[config.mk]
export PLATFORM = asap7
export DESIGN_NAME = led_pattern_gen
export DESIGN_NICKNAME = d
export VERILOG_FILES = /design/src/rtl/led_pattern_gen.sv
export SDC_FILE = /design/constraint.sdc
export NUM_CORES = 1
export LEC_CHECK = 0
export ABC_AREA = 0
export BUFFER_PORTS_ARGS = -buffer_cell BUFx2_ASAP7_75t_R
export CAP_MARGIN = 20
export CELL_PAD_IN_SITES_DETAIL_PLACEMENT = 0
export CELL_PAD_IN_SITES_GLOBAL_PLACEMENT = 1
export CORE_MARGIN = 1
export CORE_UTILIZATION = 25
export CORNER = BC
export DETAILED_ROUTE_END_ITERATION = 7
export GPL_ROUTABILITY_DRIVEN = 0
export HOLD_SLACK_MARGIN = 3.0
export PLACE_DENSITY_LB_ADDON = 0.2
export SLEW_MARGIN = 25
export SYNTH_ARGS = -nofsm -noshare
export SYNTH_HDL_FRONTEND = slang
export SYNTH_SLANG_ARGS = --single-unit
[constraint.sdc]
# times in ps, capacitances in fF
create_clock -name clk -period 190 [get_ports clk]
set_input_delay 0 -clock clk [delete_from_list [all_inputs] [get_ports clk]]
set_output_delay 0 -clock clk [all_outputs]
set_load 2 [all_outputs]
[src/rtl/led_pattern_gen.sv]
// LED pattern generator: rotate left/right, binary count or ping-pong bounce,
// advanced once every DIV enabled clock cycles and frozen while enable is low.
module led_pattern_gen #(
  parameter int LED_W = 8,
  parameter int DIV   = 4
) (
  input  logic             clk,
  input  logic             rst,
  input  logic             enable,
  input  logic [1:0]       switch,
  output logic [LED_W-1:0] led
);

  localparam logic [1:0] MODE_ROTL   = 2'b00;
  localparam logic [1:0] MODE_ROTR   = 2'b01;
  localparam logic [1:0] MODE_COUNT  = 2'b10;
  localparam logic [1:0] MODE_BOUNCE = 2'b11;

  localparam int               CNT_W   = (DIV > 1) ? $clog2(DIV) : 1;
  localparam logic [CNT_W-1:0] CNT_MAX = CNT_W'(DIV - 1);

  logic [1:0]       mode_q;
  logic             dir_up;
  logic [CNT_W-1:0] cnt;

  function automatic logic [LED_W-1:0] seed_of(input logic [1:0] m);
    case (m)
      MODE_ROTR:  seed_of = {1'b1, {(LED_W-1){1'b0}}};
      MODE_COUNT: seed_of = '0;
      default:    seed_of = LED_W'(1);
    endcase
  endfunction

  function automatic logic [LED_W-1:0] step_led(input logic [1:0] m,
                                                input logic [LED_W-1:0] l,
                                                input logic d);
    case (m)
      MODE_ROTR:  step_led = {l[0], l[LED_W-1:1]};
      MODE_COUNT: step_led = l + LED_W'(1);
      MODE_BOUNCE: begin
        // At an end bit the shift reverses on the same step, so each end is lit once per sweep.
        if (d && l[LED_W-1])     step_led = l >> 1;
        else if (!d && l[0])     step_led = l << 1;
        else if (d)              step_led = l << 1;
        else                     step_led = l >> 1;
      end
      default:    step_led = {l[LED_W-2:0], l[LED_W-1]};
    endcase
  endfunction

  function automatic logic step_dir(input logic [1:0] m,
                                    input logic [LED_W-1:0] l,
                                    input logic d);
    step_dir = d;
    if (m == MODE_BOUNCE) begin
      if (d && l[LED_W-1])  step_dir = 1'b0;
      else if (!d && l[0])  step_dir = 1'b1;
    end
  endfunction

  // Mode reload takes priority over a prescaler-driven step on the same edge.
  always_ff @(posedge clk or negedge rst) begin
    if (!rst) begin
      led    <= LED_W'(1);
      mode_q <= MODE_ROTL;
      dir_up <= 1'b1;
      cnt    <= '0;
    end else if (enable) begin
      if (switch != mode_q) begin
        mode_q <= switch;
        cnt    <= '0;
        dir_up <= 1'b1;
        led    <= seed_of(switch);
      end else if (cnt == CNT_MAX) begin
        cnt    <= '0;
        led    <= step_led(mode_q, led, dir_up);
        dir_up <= step_dir(mode_q, led, dir_up);
      end else begin
        cnt    <= cnt + 1'b1;
      end
    end
  end

endmodule

==> flow_metrics.py, run 1 <==
metrics = {
    "outcome": {
        "outcome": "completed",
    },
    "grt": {
        "grt_first_pass_wirelength_um": 598,
        "globalRouteOverflowTotal": 0,
        "number_of_global_route_vias_before_repair": 1271,
        "grt.total_usage": 0.0466,
        "grt_max_degree": 14,
    },
    "final_layout": {
        "final_cell_mix": "BUFx2_ASAP7_75t_R (22), INVx1_ASAP7_75t_R (18), AO21x1_ASAP7_75t_R (13), DFFASRHQNx1_ASAP7_75t_R (13), TIEHIx1_ASAP7_75t_R (13)",
        "num-nets-final": 170,
        "num_antenna_cells": 0,
        "fin_area_um2": 20.2,
        "synthToLayoutAreaGrowth_pct": 24.5,
        "final_layout_size_suffix_gt1_frac": 0.390,
        "final_common_cell": "BUFx2_ASAP7_75t_R",
        "n_fill_cell": 346,
    },
    "logic_synthesis": {
        "synthesis.area_um2": 16.2,
        "synth_comb_area_leader": "compound AO/OA/AOI/OAI gates",
        "synth_seq_area_share": 0.304,
        "post_synth_xor_area_fraction": 0.0422,
        "post_synth_num_cell_types": 33,
        "synthesis.yosys.warnings": 1,
        "share_of_the_synthesized_area_in_compound_gates_ao_oa_aoi_oai": 0.316,
        "post_synthesis_share_of_cell_area_spent_on_full_adders_half_adders_and_majority_gates": 0,
        "synth_simple_gate_area_frac": 0.225,
        "synth.ff_latch_count": 13,
        "synth_cells": 128,
        "mapped_avg_cell_area_um2": 0.127,
    },
    "floorplanning": {
        "die_area_um2": 101,
        "chipWidth_um": 10.1,
        "core_rows": 29,
        "ios": 13,
        "die_y_um": 10.1,
        "core_area_um2": 62.6,
        "floorplan.initialDensity": 0.259,
    },
    "job": {
        "maxCapViolations": 0,
    },
    "drt": {
        "detail_route.first_pass.iterations": 4,
        "vias": 1253,
        "routedWlPerCell_um": 1.57,
        "postRouteAntennaNets": 0,
        "wirelength_um": 348,
        "vias_per_cell": 5.64,
        "drt-initial-drc-count": 23,
        "drcViolationCount": 0,
    },
    "clocking": {
        "cts-root-buf": "BUFx2_ASAP7_75t_R",
        "holdBufCountCts": 6,
        "cts-buffers-inserted": 3,
        "clk_pin_slew_ps": 20,
        "cts_tree": "done",
        "clock_sinks": 13,
        "cts_setup_buffers": 0,
        "cts-resized-gates": 0,
        "cts_htree_levels": 1,
        "cts_max_path_buffers": 2,
        "insertion_delay_ps": 32,
    },
    "worst_setup_path": {
        "crit_arrival_ps": 204,
        "r2r_setup_slack_ps": 6,
        "cp_max_fo": 4,
        "timing.critical_path.slowest_stage_cell": "DFFASRHQNx1_ASAP7_75t_R",
        "critical_path.cell_chain": "OR5x1, OR3x2, XNOR2x1, OA211x2, OAI21x1",
        "crit_path_max_incr_delay_ps": 52,
        "cp_data_required_time_ps": 211,
        "critical_path_class": "flip-flop to flip-flop",
        "crit_path_leading_delay_family": "simple AND/OR/NAND/NOR gates",
        "timing.critical_path.from_type": "flip-flop",
        "cp_num_buf_inv": 0,
        "crit_path_end_kind": "flip-flop",
    },
    "timing": {
        "skew_final_ps": 2.87,
        "fmax_ghz": 5.45,
        "timing.final.setup_violations": 0,
        "maxSlewHeadroom": 0.814,
        "totalNegativeSetupSlack_ps": 0,
        "worst_max_slew_pin_slew_ps": 59.4,
        "rsz0062_at_grt": "no",
        "period_minus_slack_ps": 184,
        "part_of_the_cycle_the_worst_path_needs": 0.966,
        "slew_viol_final": 0,
        "finalHoldViolations": 0,
    },
    "pwr": {
        "p_leak_nw": 10.4,
        "ir_drop_v": 0.00284,
        "power_density_nw_per_um2": 15900,
    },
    "placed_design": {
        "detailed_place_hpwl_um": 268,
        "place_area_um2": 19.5,
        "portBuffers": 12,
    },
    "hold_path": {
        "min_path_type": "primary input to asynchronous set/reset pin",
    },
}
## flip-flops by register name, indices dropped and copies added (netlist names)
| signal | cells |
|---|---|
| led | 8 |
| cnt | 2 |
| mode_q | 2 |
| dir_up | 1 |
## worst min-delay path: cells and delay by family
kind                   cells  cell delay (ps)
buffers and inverters      4               59
## final timing paths
check                        from      to  depth (start not counted)
setup / recovery           led[4]  led[7]                          5
hold / removal                rst  led[5]                          4
setup reg to reg           led[4]  led[7]                          5
hold reg to reg            led[6]  led[6]                          1
max in group asynchronous     rst  dir_up                          4
min in group clk           enable  cnt[0]                          4
## Yosys cell counts (all sizes together)
master / instances / area share
OA31: 2 / 0.027
DFFASRHQN: 13 / 0.30
NOR2: 10 / 0.054
XNOR2: 4 / 0.042
OA211: 5 / 0.036
BUF: 10 / 0.058
AND2: 8 / 0.043
NOR3: 1 / 0.0099
OAI22: 3 / 0.027
AND4: 2 / 0.013
INV: 19 / 0.052
AOI21: 3 / 0.022
TIEHI: 1 / 0.0027
OA33: 4 / 0.036
AO21: 13 / 0.070
OR2: 2 / 0.011
OA21: 3 / 0.019
OAI21: 4 / 0.029
AND3: 3 / 0.016
OR5: 1 / 0.0072
OR3: 4 / 0.022
OA221: 1 / 0.014
OR4: 2 / 0.013
AO221: 4 / 0.037
NAND2: 6 / 0.036
## report_power, final
group	switching (mW)	internal, mW
logic	0.0813	0.0752
registers	0.0156	0.0845
clock network	0.0367	0.0281
total	0.134	0.188
## logic make-up (layout without fill, tap and decap cells)
group	after synthesis	in the layout
compound gates	42	42
other cells	1	13
flops	13	13
xor+xnor	4	4
simple gates	39	39
buf+inv	29	53
## routing by layer
layer	wire (um)	GRT usage
M5	7	0.0118
M7	0	0
M3	172	0.0933
M4	23	0.0150
M2	144	0.106
M6	0	0
## metrics by stage
step,util,power (mW),setup WS [ps],hold slack [ps],cells
floorplan,-,0.228,3.26,-25.8,140
global placement,0.311,0.258,6.55,4.76,212
detailed placement,0.311,0.257,8.60,5.31,212
CTS,0.323,0.324,6.81,4.58,222
global route,0.323,0.334,1.55,6.34,222
finish,0.323,0.321,6.47,3.28,222
## area by class of cell
type,count,area (um^2),share of cell area
multi-input cells,85,9.46,0.468
well taps,58,1.69,0.0837
tie cells,13,0.569,0.0281
inverters,19,0.846,0.0418
flip-flops and latches,13,4.93,0.244
clock buffers,4,0.292,0.0144
repair buffers,30,2.42,0.120
Power figures use the tool's default switching activity.
==> run 2, diff against run 1 <==
- CORE_ASPECT_RATIO: default -> 1.2
==> flow_metrics.py, run 2 (synthesized netlist as in run 1, its figures left out) <==
metrics = {
    "clocking": {
        "cts_tree": "done",
        "insertion_delay_ps": 32,
        "clk_pin_slew_ps": 21,
        "cts_htree_levels": 1,
        "cts_max_path_buffers": 2,
        "clock_sinks": 13,
        "cts-buffers-inserted": 3,
        "cts-root-buf": "BUFx2_ASAP7_75t_R",
        "cts-resized-gates": 0,
        "cts_setup_buffers": 0,
    },
    "drt": {
        "drt-initial-drc-count": 33,
        "vias": 1278,
        "detail_route.first_pass.iterations": 3,
        "wirelength_um": 374,
        "drcViolationCount": 0,
        "routedWlPerCell_um": 1.65,
        "postRouteAntennaNets": 0,
        "vias_per_cell": 5.63,
    },
    "grt": {
        "grt.total_usage": 0.0482,
        "grt_first_pass_wirelength_um": 597,
        "grt_max_degree": 16,
        "globalRouteOverflowTotal": 0,
        "number_of_global_route_vias_before_repair": 1124,
    },
    "timing": {
        "period_minus_slack_ps": 187,
        "hold_slack_ps": 3.78,
        "rsz0062_at_grt": "no",
        "maxSlewHeadroom": 0.819,
        "worst_max_slew_pin_slew_ps": 57.9,
        "skew_final_ps": 2.99,
        "fmax_ghz": 5.35,
        "finalHoldViolations": 0,
        "slew_viol_final": 0,
        "timing.final.setup_violations": 0,
        "totalNegativeSetupSlack_ps": 0,
        "part_of_the_cycle_the_worst_path_needs": 0.984,
    },
    "worst_setup_path": {
        "critical_path_class": "flip-flop to flip-flop",
        "cp_data_required_time_ps": 210,
        "crit_arrival_ps": 207,
        "critical_path.cell_chain": "OR5x1, OR3x2, XNOR2x1, OA211x2, OAI21x1",
        "crit_path_end_kind": "flip-flop",
        "cp_max_fo": 4,
        "crit_path_leading_delay_family": "simple AND/OR/NAND/NOR gates",
        "timing.critical_path.from_type": "flip-flop",
        "timing.critical_path.slowest_stage_cell": "DFFASRHQNx1_ASAP7_75t_R",
        "crit_path_max_incr_delay_ps": 50,
        "cp_num_buf_inv": 0,
    },
    "floorplanning": {
        "ios": 13,
        "die_y_um": 10.8,
        "die_area_um2": 101,
        "core_rows": 32,
        "chipWidth_um": 9.35,
        "floorplan.initialDensity": 0.258,
        "core_area_um2": 63.0,
    },
    "placed_design": {
        "detailed_place_hpwl_um": 281,
        "portBuffers": 12,
    },
    "final_layout": {
        "largest_register_ffs": 8,
        "layout.area.seq_um2": 4.93,
        "num_antenna_cells": 0,
        "multiInputGateArea_um2": 9.46,
        "num-nets-final": 169,
        "final_cell_mix": "BUFx2_ASAP7_75t_R (22), INVx1_ASAP7_75t_R (18), AO21x1_ASAP7_75t_R (13), DFFASRHQNx1_ASAP7_75t_R (13), TIEHIx1_ASAP7_75t_R (13)",
        "largest-register": "led",
        "n_fill_cell": 341,
        "largest_registers": "led x8, cnt x2, mode_q x2",
        "synthToLayoutAreaGrowth_pct": 25.1,
        "final_common_cell": "BUFx2_ASAP7_75t_R",
        "final_layout_size_suffix_gt1_frac": 0.387,
    },
    "pwr": {
        "power_density_nw_per_um2": 16000,
        "ir_drop_v": 0.00236,
        "p_leak_nw": 10.3,
    },
    "hold_path": {
        "min_path_type": "primary input to asynchronous set/reset pin",
    },
    "outcome": {
        "outcome": "completed",
    },
    "job": {
        "maxCapViolations": 0,
    },
}
-- run 2: where the power goes --
part / total, mW / switching, mW / internal, mW / leakage [nW]
registers: 0.0970 / 0.0126 / 0.0844 / 1.40
clock network: 0.0669 / 0.0388 / 0.0281 / 0.174
logic: 0.160 / 0.0853 / 0.0750 / 8.71
total: 0.324 / 0.137 / 0.188 / 10.3
-- run 2: tightest hold or removal path, delay by kind of cell --
family   cells  cell delay [ps]
buf+inv      4               60
-- run 2: path summary, 6_finish.rpt --
check	startpoint	depth (start not counted)	to	slack [ps]
worst min-delay path	rst	4	led[6]	4
max in group asynchronous	rst	4	led[0]	157
worst max register to register	led[4]	5	led[7]	3
worst max-delay path	led[4]	5	led[7]	3
min in group clk	enable	4	mode_q[1]	5
worst min register to register	cnt[1]	2	cnt[1]	54
-- run 2: area by class of cell --
| type | instances | share of cell area |
|---|---|---|
| Sequential cell | 13 | 0.243 |
| Inverter | 19 | 0.0417 |
| Tap cell | 64 | 0.0920 |
| Tie cell | 13 | 0.0280 |
| Multi-Input combinational cell | 85 | 0.466 |
| Timing Repair Buffer | 29 | 0.115 |
| Clock buffer | 4 | 0.0144 |
-- run 2: timing repair --
item | CTS | global route
endpoints found under the setup margin | 0 | 0
hold buffers | 6 | 0
hold endpoints to repair | 19 | 0
-- run 2: layer usage --
| layer | vias to the layer above | GRT usage | routed length (um) |
|---|---|---|---|
| M7 | - | 0 | 0 |
| M6 | 0 | 0 | 0 |
| M5 | 0 | 0.0147 | 8 |
| M4 | 10 | 0.0109 | 23 |
| M3 | 62 | 0.103 | 196 |
| M2 | 708 | 0.104 | 146 |
| M1 | 498 | - | - |
-- run 2: stage by stage --
stage | worst slack, ps | utilization | instances | power [mW] | instance area, um^2
final | 2.95 | 0.322 | 227 | 0.324 | 20.3
after global routing | 0.179 | 0.322 | 227 | 0.338 | 20.3
after CTS | 3.85 | 0.322 | 227 | 0.327 | 20.3
after detailed placement | 5.15 | 0.311 | 217 | 0.257 | 19.6
after global placement | 6.25 | 0.311 | 217 | 0.258 | 19.6
after floorplan | 3.26 | - | 140 | 0.228 | 16.8
==> run 3, diff against run 2 <==
- CORE_UTILIZATION: 25 -> 42
==> flow_metrics.py, run 3 (synthesized netlist as in run 1, its figures left out) <==
metrics = {
    "timing": {
        "finalHoldViolations": 0,
        "timing.final.setup_violations": 0,
        "part_of_the_cycle_the_worst_path_needs": 0.972,
        "maxSlewHeadroom": 0.813,
        "rsz0062_at_grt": "no",
        "skew_final_ps": 2.37,
        "worst_max_slew_pin_slew_ps": 59.8,
        "slew_viol_final": 0,
        "totalNegativeSetupSlack_ps": 0,
        "period_minus_slack_ps": 185,
        "fmax_ghz": 5.41,
    },
    "final_layout": {
        "final_cell_mix": "BUFx2_ASAP7_75t_R (22), INVx1_ASAP7_75t_R (17)",
        "largest-register": "led",
        "synthToLayoutAreaGrowth_pct": 23.0,
        "final_core_util": 0.548,
        "n_fill_cell": 224,
        "num_antenna_cells": 0,
        "layout.area.seq_um2": 4.93,
        "largest_registers": "led x8, cnt x2, mode_q x2",
        "final_layout_size_suffix_gt1_frac": 0.400,
        "largest_register_ffs": 8,
        "multiInputGateArea_um2": 9.46,
        "num-nets-final": 171,
        "final_common_cell": "BUFx2_ASAP7_75t_R",
    },
    "worst_setup_path": {
        "crit_arrival_ps": 204,
        "cp_data_required_time_ps": 209,
        "ff2ff_path_depth": 6,
        "cp_max_fo": 12,
        "timing.critical_path.from_type": "flip-flop",
        "startpoint": "mode_q[0]",
        "reg2reg_from": "mode_q[0]",
        "critical_path_class": "flip-flop to flip-flop",
        "crit_path_end_kind": "flip-flop",
    },
    "drt": {
        "vias": 1302,
        "postRouteAntennaNets": 0,
        "drt-initial-drc-count": 35,
        "drcViolationCount": 0,
        "vias_per_cell": 6.11,
        "routedWlPerCell_um": 1.55,
        "wirelength_um": 331,
        "detail_route.first_pass.iterations": 4,
    },
    "clocking": {
        "cts_htree_levels": 1,
        "insertion_delay_ps": 31,
        "cts-buffers-inserted": 3,
        "cts_tree": "done",
        "cts_max_path_buffers": 2,
        "clock_sinks": 13,
        "cts-root-buf": "BUFx2_ASAP7_75t_R",
        "clk_pin_slew_ps": 18,
    },
    "outcome": {
        "outcome": "completed",
    },
    "floorplanning": {
        "ios": 13,
        "core_rows": 24,
        "die_y_um": 8.81,
        "die_area_um2": 67.6,
        "chipWidth_um": 7.67,
        "core_area_um2": 36.4,
        "floorplan.initialDensity": 0.446,
    },
    "grt": {
        "globalRouteOverflowTotal": 0,
        "grt.total_usage": 0.0659,
        "grt_max_degree": 14,
        "grt_first_pass_wirelength_um": 579,
        "number_of_global_route_vias_before_repair": 1215,
    },
    "pwr": {
        "power_density_nw_per_um2": 15900,
        "ir_drop_v": 0.00698,
        "p_leak_nw": 10.5,
    },
    "hold_path": {
        "min_path_type": "primary input to asynchronous set/reset pin",
    },
    "placed_design": {
        "detailed_place_hpwl_um": 265,
        "portBuffers": 12,
    },
    "job": {
        "maxCapViolations": 0,
    },
}
-- run 3: changes by cell type in the layout (fill, tap and decap cells not counted), sizes merged --
cell	delta
BUF	+2
-- run 3: per-layer routing --
metal	wire length [um]	track usage	vias to the layer above
M7	0	0	-
M1	-	-	501
M6	0	0	0
M4	32	0.0153	10
M3	180	0.140	97
M2	112	0.143	694
M5	6	0.0192	0
-- run 3: path summary, 6_finish.rpt --
kind | end | slack (ps)
max in group asynchronous | led[0] | 158
min in group clk | cnt[0] | 7
min reg2reg | cnt[1] | 55
max | led[2] | 5
max reg2reg | led[2] | 5
min | led[7] | 6
-- run 3: per-stage QoR --
step	hold slack (ps)	instances	power, mW	instance area (um^2)	setup WS (ps)
floorplan	-25.8	140	0.228	16.8	3.26
global placement	4.74	202	0.252	19.1	7.75
detailed placement	4.88	202	0.252	19.1	5.90
CTS	5.85	212	0.317	19.9	3.08
global route	5.92	213	0.330	20.0	0.438
finish	5.92	213	0.317	20.0	5.32
-- run 3: cell type report --
| type | count | area share |
|---|---|---|
| flip-flops and latches | 13 | 0.247 |
| repair buffers | 31 | 0.123 |
| well taps | 48 | 0.0701 |
| clock buffers | 4 | 0.0146 |
| multi-input cells | 85 | 0.474 |
| tie cells | 13 | 0.0285 |
| inverters | 19 | 0.0431 |
-- run 3: what timing repair did --
item | CTS | global route
gates resized for setup | 0 | 1
hold endpoints to repair | 18 | 0
setup buffers | 0 | 1
hold buffers | 6 | 0
endpoints found under the setup margin | 0 | 5
-- run 3: critical path: stages (launching register included) --
cell	delay, ps
DFFASRHQNx1_ASAP7_75t_R	56
BUFx3_ASAP7_75t_R	28
INVx1_ASAP7_75t_R	21
OR4x1_ASAP7_75t_R	29
AO21x1_ASAP7_75t_R	16
AOI21x1_ASAP7_75t_R	9
AO21x1_ASAP7_75t_R	13
-- run 3: power by group --
part | switching (mW) | internal, mW | leakage (nW) | total [mW]
registers | 0.0148 | 0.0845 | 1.40 | 0.0993
logic | 0.0815 | 0.0731 | 8.94 | 0.155
clock network | 0.0354 | 0.0280 | 0.174 | 0.0635
total | 0.132 | 0.186 | 10.5 | 0.317
